<file path="src/rtl/sum_avg_ctrl.sv">
// Job-based accumulator: sums NUM_OPS unsigned 8-bit operands under a
// start/load/ack handshake and reports the sum plus a floored right-shifted answer.
module sum_avg_ctrl #(
  parameter int NUM_OPS = 6,
  parameter int SHIFT   = 2
) (
  input  logic        clk,
  input  logic        rst_n,
  input  logic        start,
  input  logic        abort,
  input  logic        in_valid,
  input  logic [7:0]  in_data,
  output logic        in_ready,
  input  logic        out_ack,
  output logic        out_valid,
  output logic [10:0] out,
  output logic [10:0] answer,
  output logic        busy
);

  localparam logic [3:0] LAST_IDX = 4'(NUM_OPS - 1);

  typedef enum logic [1:0] {
    IDLE = 2'd0,
    LOAD = 2'd1,
    DONE = 2'd2
  } state_t;

  state_t      state;
  logic [10:0] acc;
  logic [3:0]  cnt;
  logic [10:0] sum_next;

  function automatic logic [10:0] floor_shift(input logic [10:0] v);
    return v >> SHIFT;
  endfunction

  assign sum_next  = acc + {3'b000, in_data};
  assign in_ready  = (state == LOAD) && !abort;
  assign out_valid = (state == DONE);
  assign busy      = (state != IDLE);

  // abort has priority over start, accepts, the final operand and out_ack
  always_ff @(posedge clk or negedge rst_n) begin
    if (!rst_n) begin
      state  <= IDLE;
      acc    <= '0;
      cnt    <= '0;
      out    <= '0;
      answer <= '0;
    end else begin
      case (state)
        IDLE: begin
          if (start && !abort) begin
            acc   <= '0;
            cnt   <= '0;
            state <= LOAD;
          end
        end
        LOAD: begin
          if (abort) begin
            state <= IDLE;
          end else if (in_valid) begin
            acc <= sum_next;
            cnt <= cnt + 4'd1;
            if (cnt == LAST_IDX) begin
              out    <= sum_next;
              answer <= floor_shift(sum_next);
              state  <= DONE;
            end
          end
        end
        DONE: begin
          if (abort || out_ack) state <= IDLE;
        end
        default: state <= IDLE;
      endcase
    end
  end

endmodule
</file>
<file path="config.mk">
export PLATFORM = ihp-sg13g2
export DESIGN_NAME = sum_avg_ctrl
export DESIGN_NICKNAME = d
export VERILOG_FILES = /design/src/rtl/sum_avg_ctrl.sv
export SDC_FILE = /design/constraint.sdc
export NUM_CORES = 1
export LEC_CHECK = 0
export BUFFER_PORTS_ARGS = -buffer_cell sg13g2_buf_2
export CORE_MARGIN = 24
export CORE_UTILIZATION = 55
export CTS_CLUSTER_DIAMETER = 80
export DETAILED_ROUTE_END_ITERATION = 7
export GPL_ROUTABILITY_DRIVEN = 1
export PLACE_DENSITY = 0.81
export SYNTH_ARGS = -nofsm -noshare
export SYNTH_HDL_FRONTEND = slang
export SYNTH_SLANG_ARGS = --single-unit
export TNS_END_PERCENT = 50
</file>
<file path="constraint.sdc">
create_clock -name clk -period 1.7 [get_ports clk]
set_input_delay 0.34 -clock clk [delete_from_list [all_inputs] [get_ports clk]]
set_output_delay 0.34 -clock clk [all_outputs]
set_load 0.1 [all_outputs]
</file>
# Word level (Yosys, flattened, before mapping)

Cells that the tools add are included.
W data, S select, Z words.

Input port bits: 14
Word-level logic and storage cells: 41
Register bits after elaboration: 37
Output and inout bits: 25

Reduce and logical (&&, ||, !) cells: 10
Bitwise logic cells: 1
Equal/unequal tests: 9
Add/sub/neg operators: 2
Mux-type cells: 14

Operators by type and width:

| kind                  | number |
|---|---|
| $mux W11              | 3 |
| $pmux W11 S2          | 1 |
| $mux W4               | 3 |
| $reduce_and A4 Y1     | 3 |
| $add A11 B8 Y11       | 1 |
| $mux W2               | 5 |
| $pmux W4 S2           | 1 |
| $ne A2 B2 Y1 const B  | 3 |
| $pmux W2 S3           | 1 |
| $add A4 B1 Y4 const B | 1 |
| $eq A4 B3 Y1 const B  | 1 |
| $reduce_bool A2 Y1    | 2 |
| $ne A3 B2 Y1 const B  | 1 |
| $ne A3 B3 Y1 const B  | 1 |
| $eq A2 B1 Y1 const B  | 1 |
| $eq A2 B2 Y1 const B  | 1 |
| $logic_and A1 B1 Y1   | 2 |
| $logic_not A2 Y1      | 1 |
| $ne A2 B1 Y1 const B  | 1 |
| $logic_not A1 Y1      | 1 |
| $logic_or A1 B1 Y1    | 1 |
| $not A1 Y1            | 1 |

# Depth between registers and ports, before layout

Gate-level depths: netlist of the first run.

Depth in word-level cells: 5
Depth in mapped cells: 9

# Worst setup path before layout of the first run

No wires, ideal clock.

Path kind: reg2reg
Start point: reg state[1]
End point: reg out[0]
Cell stages (with the launch flop): 7
Path buffers: 2
Path slack: 0.003 ns
Arrival: 1.569 ns
Cell sequence: dfrbpq_1 > nand2b_1 > buf_1 > nor2_1 > nand2_1 > buf_1 > o21ai_1

Word-level cells in the longest chain between the ends: 2

Ends and longest elaborated chain:

| item                               | line | source |
|---|---|---|
| start, declared                    | 29   | `state_t state;` |
| start signal, assigned             | 46   | `state <= IDLE;` |
| start signal, assigned             | 57   | `state <= LOAD;` |
| start signal, assigned             | 62   | `state <= IDLE;` |
| $eq A2 B1 Y1                       | 52   | `case (state)` |
| $reduce_and A4 Y1 (no source line) | n/a  |  |
| end signal, assigned               | 67   | `out <= sum_next;` |
| end, declared                      | 16   | `output logic [10:0] out,` |

Every way passes these cells.
A chain may end at the register's enable or synchronous reset.

# Final worst setup path of the first run

Start point: reg acc[1]
End point: reg acc[9]

Word-level cells in the longest chain between the ends: 4

Ends and longest elaborated chain:

| item                   | line | source |
|---|---|---|
| start, declared        | 30   | `logic [10:0] acc;` |
| start signal, assigned | 64   | `acc <= sum_next;` |
| $add A11 B8 Y11        | 38   | `assign sum_next = acc + {3'b000, in_data};` |
| $mux W11               | 63   | `end else if (in_valid) begin` |
| $mux W11               | 61   | `if (abort) begin` |
| $pmux W11 S2           | 52   |  |

Every way passes these cells. The select of a mux whose other input is x is not followed.

==> results of run 1 <==
layer usage:
| layer | up-vias | wire (µm) | GRT usage |
|---|---|---|---|
| Metal1 | 747 | - | - |
| Metal2 | 667 | 2890 | 0.142 |
| Metal4 | 0 | 212 | 0 |
| Metal3 | 45 | 2680 | 0.0880 |
| Metal5 | - | 0 | 0 |
path summary, 6_finish.rpt:
| kind | from | to | slack, ns |
|---|---|---|---|
| min in group asynchronous | rst_n | out[9]$_DFFE_PN0P_ | 0.37 |
| max in group asynchronous | rst_n | out[2]$_DFFE_PN0P_ | 1.05 |
| hold / removal | abort | state[1]$_DFFE_PN0P_ | 0.28 |
| setup / recovery | acc[1]$_DFFE_PN0P_ | acc[9]$_DFFE_PN0P_ | 0.16 |
| setup reg to reg | acc[1]$_DFFE_PN0P_ | acc[9]$_DFFE_PN0P_ | 0.16 |
| hold reg to reg | out[5]$_DFFE_PN0P_ | out[5]$_DFFE_PN0P_ | 0.28 |
placed cells by master (no fill, tap or decap), types with 3 or more instances in the layout:
master    count
a22oi_1       6
a21oi_1       7
and2_1        5
buf_2        37
inv_1         4
nor2_1       15
xor2_1        9
nor3_1        8
o21ai_1      26
dfrbpq_1     28
nand2_1      21
nand2b_1      5
nor2b_1       3
buf_4         5
nand3_1       3
a21o_1       10
xnor2_1      11
buf_1        10
worst max-delay path, delay by kind of cell (launching register included):
family             cells  cell delay, ns
AOI/OAI and AO/OA      6            0.89
DFF                    1            0.23
and+or+nand+nor        2            0.31
repair_timing:
item                                    4_1_cts  5_1_grt
resized for setup                             0        1
endpoints found under the setup margin        0        4
setup buffers                                 0        0
registers in the layout, indices dropped and copies added (netlist names):
name    count
acc        11
state       2
out        10
answer      1
cnt         4
cell type report:
| cell class | instances | area (µm²) | share of cell area |
|---|---|---|---|
| Multi-Input combinational cell | 144 | 1460 | 0.435 |
| Sequential cell | 28 | 1370 | 0.410 |
| Inverter | 4 | 21.8 | 0.00651 |
| Timing Repair Buffer | 47 | 408 | 0.122 |
| Clock buffer | 5 | 72.6 | 0.0217 |
| Tie cell | 2 | 14.5 | 0.00434 |
cell families after synthesis:
kind of cell	after synthesis	synth area share
simple gates	70	0.201
compound gates	53	0.183
flops	28	0.461
buf+inv	21	0.0488
xor+xnor	20	0.0976
mux	1	0.00610
other cells	1	0.00244
power by group:
part,internal (mW),switching [mW]
clock network,0.109,0.135
logic,0.109,0.168
registers,0.980,0.0563
==> impl_results.md, run 1 <==
* Final instance area at 3350 µm²
* Worst Path Class, Setup: register to register
* Filler cells at 250
* Final WL at ~5.8 mm
* Register bit total from synthesis at 28
* Routability cong. at 0.510
* Setup Skew at between 0.006 and 0.007 ns
* Commonest cells post-synth: dfrbpq_1 (28), o21ai_1 (26), nand2_1 (21), buf_1 (17), nor2_1 (15)
* Initial DRC Count at ~130
* Vias at approximately 1500
* Top-count cell post-synth: dfrbpq_1
* Cell row count at 18
* Detailed Place HPWL at 4.73 mm
* First-pass iteration count of the detailed router at 4
* Arrival time worst endpoint at 1.62 ns
* Cts-stage hold buffer count at 0
* CTS buffer count at 5
* Crit-path slowest cell: dfrbpq_1
* Reg clk slew, reported paths at 0.05 ns
* Slew HR at 0.896
* Unique cell type count in the Yosys netlist at 27
* Core Box Area at approximately 5000 µm²
* Total Power at 1.56 mW
* P_leak at 120 nW
* Synthesized area at 2980 µm²
* IO Pins at 39
* Clock Latency Late Sink at 0.20 ns
* Critical Path Sink Type: register
* Critical path data required time at 1.78 ns
* Tcrit/Tclk final at 0.905
* Initial antenna violation count at 0
* Top FF cell, synth: dfrbpq_1
* Non-Filler Instances at between 200 and 250
* Nets at around 250
* Vias in the first global route at 1452
* Gr usage total at 0.0560
* Power density over cell area at between 400 and 500 nW/µm²
* Chip width at approximately 120 µm
* H-tree levels at 2
* F_max at 650 MHz
* Post-synth top area cell: dfrbpq_1
* I/O Buffers at 36
* Setup ws final at between 0.15 and 0.2 ns
* # Taps at 0
* Setup TNS at 0 ns
* Buffers from clock root to sink, at most at 2
* Register area share after synthesis at 0.461
* Fin crit period at 1.54 ns
* Ranking of synthesized cells by area: dfrbpq_1 (46%), o21ai_1 (7.9%), xnor2_1 (5.4%), nand2_1 (5.1%), xor2_1 (4.4%)
* Slew Limit Fails at 0
* Placed cells at 225
* Max incr delay on CP at 0.23 ns
* VDD IR max at slightly above 0.008 V
* DR vias/cell at between 6 and 7
* Layout Area Growth over Synthesis at 12.4%
* Share of the synthesized area in the top cell type at 0.461
* Clock root buffer: buf_4
* TritonCTS clock tree: built
* Avg Synthesized Cell Area at 15.3 µm²
* Max-fanout violation count at 0
* Final setup vio count at 0
* Hold-critical path depth at 2
* Cells after Synth at 194
* Crit path cell chain: a22oi_1, o21ai_1, a221oi_1, nand3b_1, nand3_1, a22oi_1, a21o_1, a21o_1
* Final Core Density at 0.670
* Die Y at 122 µm
* Initial core utilization at 0.595
* Worst Path Max Fanout at 5
* Max-Cap Viols at 0
* Largest net degree at the start of global routing at 9
* Hold Violations, Final at 0
* CTS Sinks at 28
* Wire length per cell at about 25 µm
* Antenna cell count at 0
* Post-route ant nets at 0
* YS warnings at 1
* Startpoint types: register
* Worst hold path type: input pin to register
* Placed instance area at 3270 µm²
* Slew @ Worst Pin at 0.261 ns
* Total grt overflow at 0
* Die Area at 14800 µm²
* Worst R2R Path Depth at 8
* Status: finished clean
* Drc violations at 0
* Hold slack at 0.285 ns
* Worst slack, placed at approximately 0.029 ns
* Fraction of layout cells with a size suffix above 1 at 0.200
* Global-route wire length before repair at 9.15 mm
Note: power is estimated with default switching activity, not from simulation.
==> run 2: changes to the inputs <==
--- a/config.mk
+++ b/config.mk
@@ -5,9 +5,10 @@
 export SDC_FILE = /design/constraint.sdc
 export NUM_CORES = 1
 export LEC_CHECK = 0
+export ABC_AREA = 1
 export BUFFER_PORTS_ARGS = -buffer_cell sg13g2_buf_2
 export CORE_MARGIN = 24
-export CORE_UTILIZATION = 55
+export CORE_UTILIZATION = 54
 export CTS_CLUSTER_DIAMETER = 80
 export DETAILED_ROUTE_END_ITERATION = 7
 export GPL_ROUTABILITY_DRIVEN = 1
==> impl_results.md, run 2 <==
* Top Registers: acc x11, out x10, cnt x4
* Initial core utilization at 0.560
* Max-Cap Viols at 0
* H-tree levels at 2
* Status: finished clean
* Clock Latency Late Sink at 0.20 ns
* Global-route wire length before repair at 7.82 mm
* Vias in the first global route at about 1200
* Final WL at 4.95 mm
* P_leak at 126 nW
* VDD IR max at 0.00478 V
* # Taps at 0
* Sw Pwr at roughly 0.84 mW
* Detailed Place HPWL at ~4.0 mm
* Area of the multi-input gates at 1120 µm²
* Setup Skew at 0.00290 ns
* Worst Path Class, Setup: register to register
* Initial DRC Count at 71
* Reg clk slew, reported paths at 0.05 ns
* Buffers from clock root to sink, at most at 2
* Slew @ Worst Pin at 0.228 ns
* Unique cell type count in the Yosys netlist at 22
* Final setup vio count at 0
* Wire length per cell at 22.8 µm
* Cts-stage hold buffer count at 0
* Layout Area Growth over Synthesis at 13.7%
* Gate power share at 0.371
* Final instance area at about 3100 µm²
* CTS buffer count at 5
* Synthesized area at 2690 µm²
* Register bit total from synthesis at 28
* Commonest cells after routing, fill and taps aside: nand2_1 (41), buf_2 (37), dfrbpq_1 (28), inv_1 (15)
* Sw Ratio at 0.373
* F_max at 749 MHz
* Ranking of synthesized cells by area: dfrbpq_1 (51%), nand2_1 (11%), nand2_2 (4.0%), o21ai_1 (4.0%), xnor2_1 (3.8%)
* Tcrit/Tclk final at 0.786
* Critical Path Sink Type: register
* Critical path data required time at 1.78 ns
* Fraction of layout cells with a size suffix above 1 at 0.253
* Crit-path slowest cell: dfrbpq_1
* Initial antenna violation count at 0
* Largest register by flop count: acc
* Non-Filler Instances at roughly 220
* Worst reg2reg setup slack at 0.36 ns
* YS warnings at 1
* Worst hold path type: register to register
* Largest net degree at the start of global routing at 9
* Avg Synthesized Cell Area at 14.9 µm²
* Share of the synthesized area in the top cell type at 0.510
* Post-CTS sizing at 0
* Crit path cell chain: nand2_2, o21ai_1, nand2_1, nand3_1, nand3_1, nand2_2, nand2_2, nand2_2, nand2_2, nand2_2, nand2_1, nand2_1, nand3_1, nand2_1
* Worst R2R Path Depth at 14
* FF-to-FF Start: acc[0]$_DFFE_PN0P_
* Top-count cell post-synth: nand2_1
* Top FF cell, synth: dfrbpq_1
* First-pass iteration count of the detailed router at 4
* Commonest non-fill, non-tap cell in the layout: nand2_1
* Drc violations at 0
* Max-fanout violation count at 0
* Most used cell along the critical path: nand2_2
* Max reg flops at 11
* Total grt overflow at 0
* Int Power at 1.41 mW
* Register area share after synthesis at 0.510
* Slew Limit Fails at 0
* Max incr delay on CP at 0.22 ns
* Reg2reg end: out[9]$_DFFE_PN0P_
* Arrival time worst endpoint at around 1.4 ns
* Die Area at approximately 14000 µm²
* Clock root buffer: buf_4
* Slew HR at 0.909
* Clk pwr share at 0.110
* Storage cell area at 1370 µm²
* Die Y at 119 µm
* Gr usage total at 0.0509
* CTS Sinks at 28
* Vias at ~1200
* Post-CTS Repair Setup Buffers at 0
* Cell row count at 18
* Antenna cell count at 0
* Core Box Area at 4800 µm²
* I/O Buffers at 36
* Placed instance area at 2990 µm²
* HP Start: cnt[2]$_DFFE_PN0P_
* IO Pins at 39
* Post-synth top area cell: dfrbpq_1
* Power density over cell area at approximately 740 nW/µm²
* Nets at approximately 230
* Setup TNS at 0 ns
* Filler cells at between 200 and 250
* Commonest cells post-synth: nand2_1 (41), dfrbpq_1 (28), inv_1 (15), nor2_1 (12), o21ai_1 (12)
* Cells after Synth at 180
* TritonCTS clock tree: built
* RSZ-0062 raised after global routing: no
* Placed cells at 212
* Hold-critical path depth at 2
* DR vias/cell at 5.64
* Routability cong. at 0.509
* Hold Violations, Final at 0
* Startpoint types: register
* Post-route ant nets at 0
* Fin crit period at roughly 1.3 ns
* Hold endpoint: cnt[2]$_DFFE_PN0P_
* Worst Path Max Fanout at 4
* Sequential power share at 0.520
* Chip width at 119 µm
-- run 2: metrics by stage --
stage / util / worst slack, ns / power, mW / hold slack (ns)
2_1_floorplan: - / 0.268 / 1.86 / 0.270
3_5_place_dp: 0.622 / 0.195 / 2.02 / 0.288
4_1_cts: 0.637 / 0.370 / 2.27 / 0.302
3_3_place_gp: 0.622 / 0.246 / 2.00 / 0.286
6_report: 0.637 / 0.364 / 2.25 / 0.301
5_1_grt: 0.637 / 0.214 / 2.35 / 0.318
-- run 2: power groups by stage --
stage | clock [mW] | sequential [mW] | combinational [mW]
after global placement | 0 | 1.18 | 0.826
after global routing | 0.282 | 1.19 | 0.885
final | 0.247 | 1.17 | 0.834
after floorplan | 0 | 1.40 | 0.464
after detailed placement | 0 | 1.18 | 0.837
after CTS | 0.256 | 1.17 | 0.841
-- run 2: critical path: cells and delay by family (launching register included) --
kind | cells | cell delay, ns
DFF | 1 | 0.22
AOI/OAI and AO/OA | 1 | 0.14
and+or+nand+nor | 13 | 0.87
-- run 2: worst max path at each step --
stage | startpoint | end | slack [ns] | depth (start not counted)
6_report | acc[0]$_DFFE_PN0P_ | out[9]$_DFFE_PN0P_ | 0.36 | 14
5_1_grt | acc[0]$_DFFE_PN0P_ | out[9]$_DFFE_PN0P_ | 0.21 | 14
4_1_cts | state[0]$_DFFE_PN0P_ | in_ready | 0.37 | 5
3_5_place_dp | in_data[0] | out[9]$_DFFE_PN0P_ | 0.19 | 15
3_3_place_gp | in_data[0] | out[9]$_DFFE_PN0P_ | 0.25 | 15
2_1_floorplan | state[0]$_DFFE_PN0P_ | cnt[1]$_DFFE_PN0P_ | 0.27 | 10
-- run 2: layer usage --
layer / routed length (µm) / GRT usage
Metal3: 2060 / 0.0748
Metal4: 82 / 0
Metal2: 2800 / 0.136
Metal5: 0 / 0
-- run 2: final cells by class --
| class | count | share of cell area |
|---|---|---|
| Clock buffer | 5 | 0.0237 |
| Inverter | 17 | 0.0314 |
| Multi-Input combinational cell | 121 | 0.365 |
| Sequential cell | 28 | 0.448 |
| Tie cell | 2 | 0.00474 |
| Timing Repair Buffer | 44 | 0.126 |
-- run 2: kinds of logic (layout without fill, tap and decap cells) --
family          after synthesis  after routing  share of synthesized area
simple gates                 84             84                      0.258
buf+inv                      30             66                     0.0722
flops                        28             28                      0.510
compound gates               23             23                     0.0775
xor+xnor                     11             11                     0.0593
mux                           3              3                     0.0202
other cells                   1              2                    0.00270
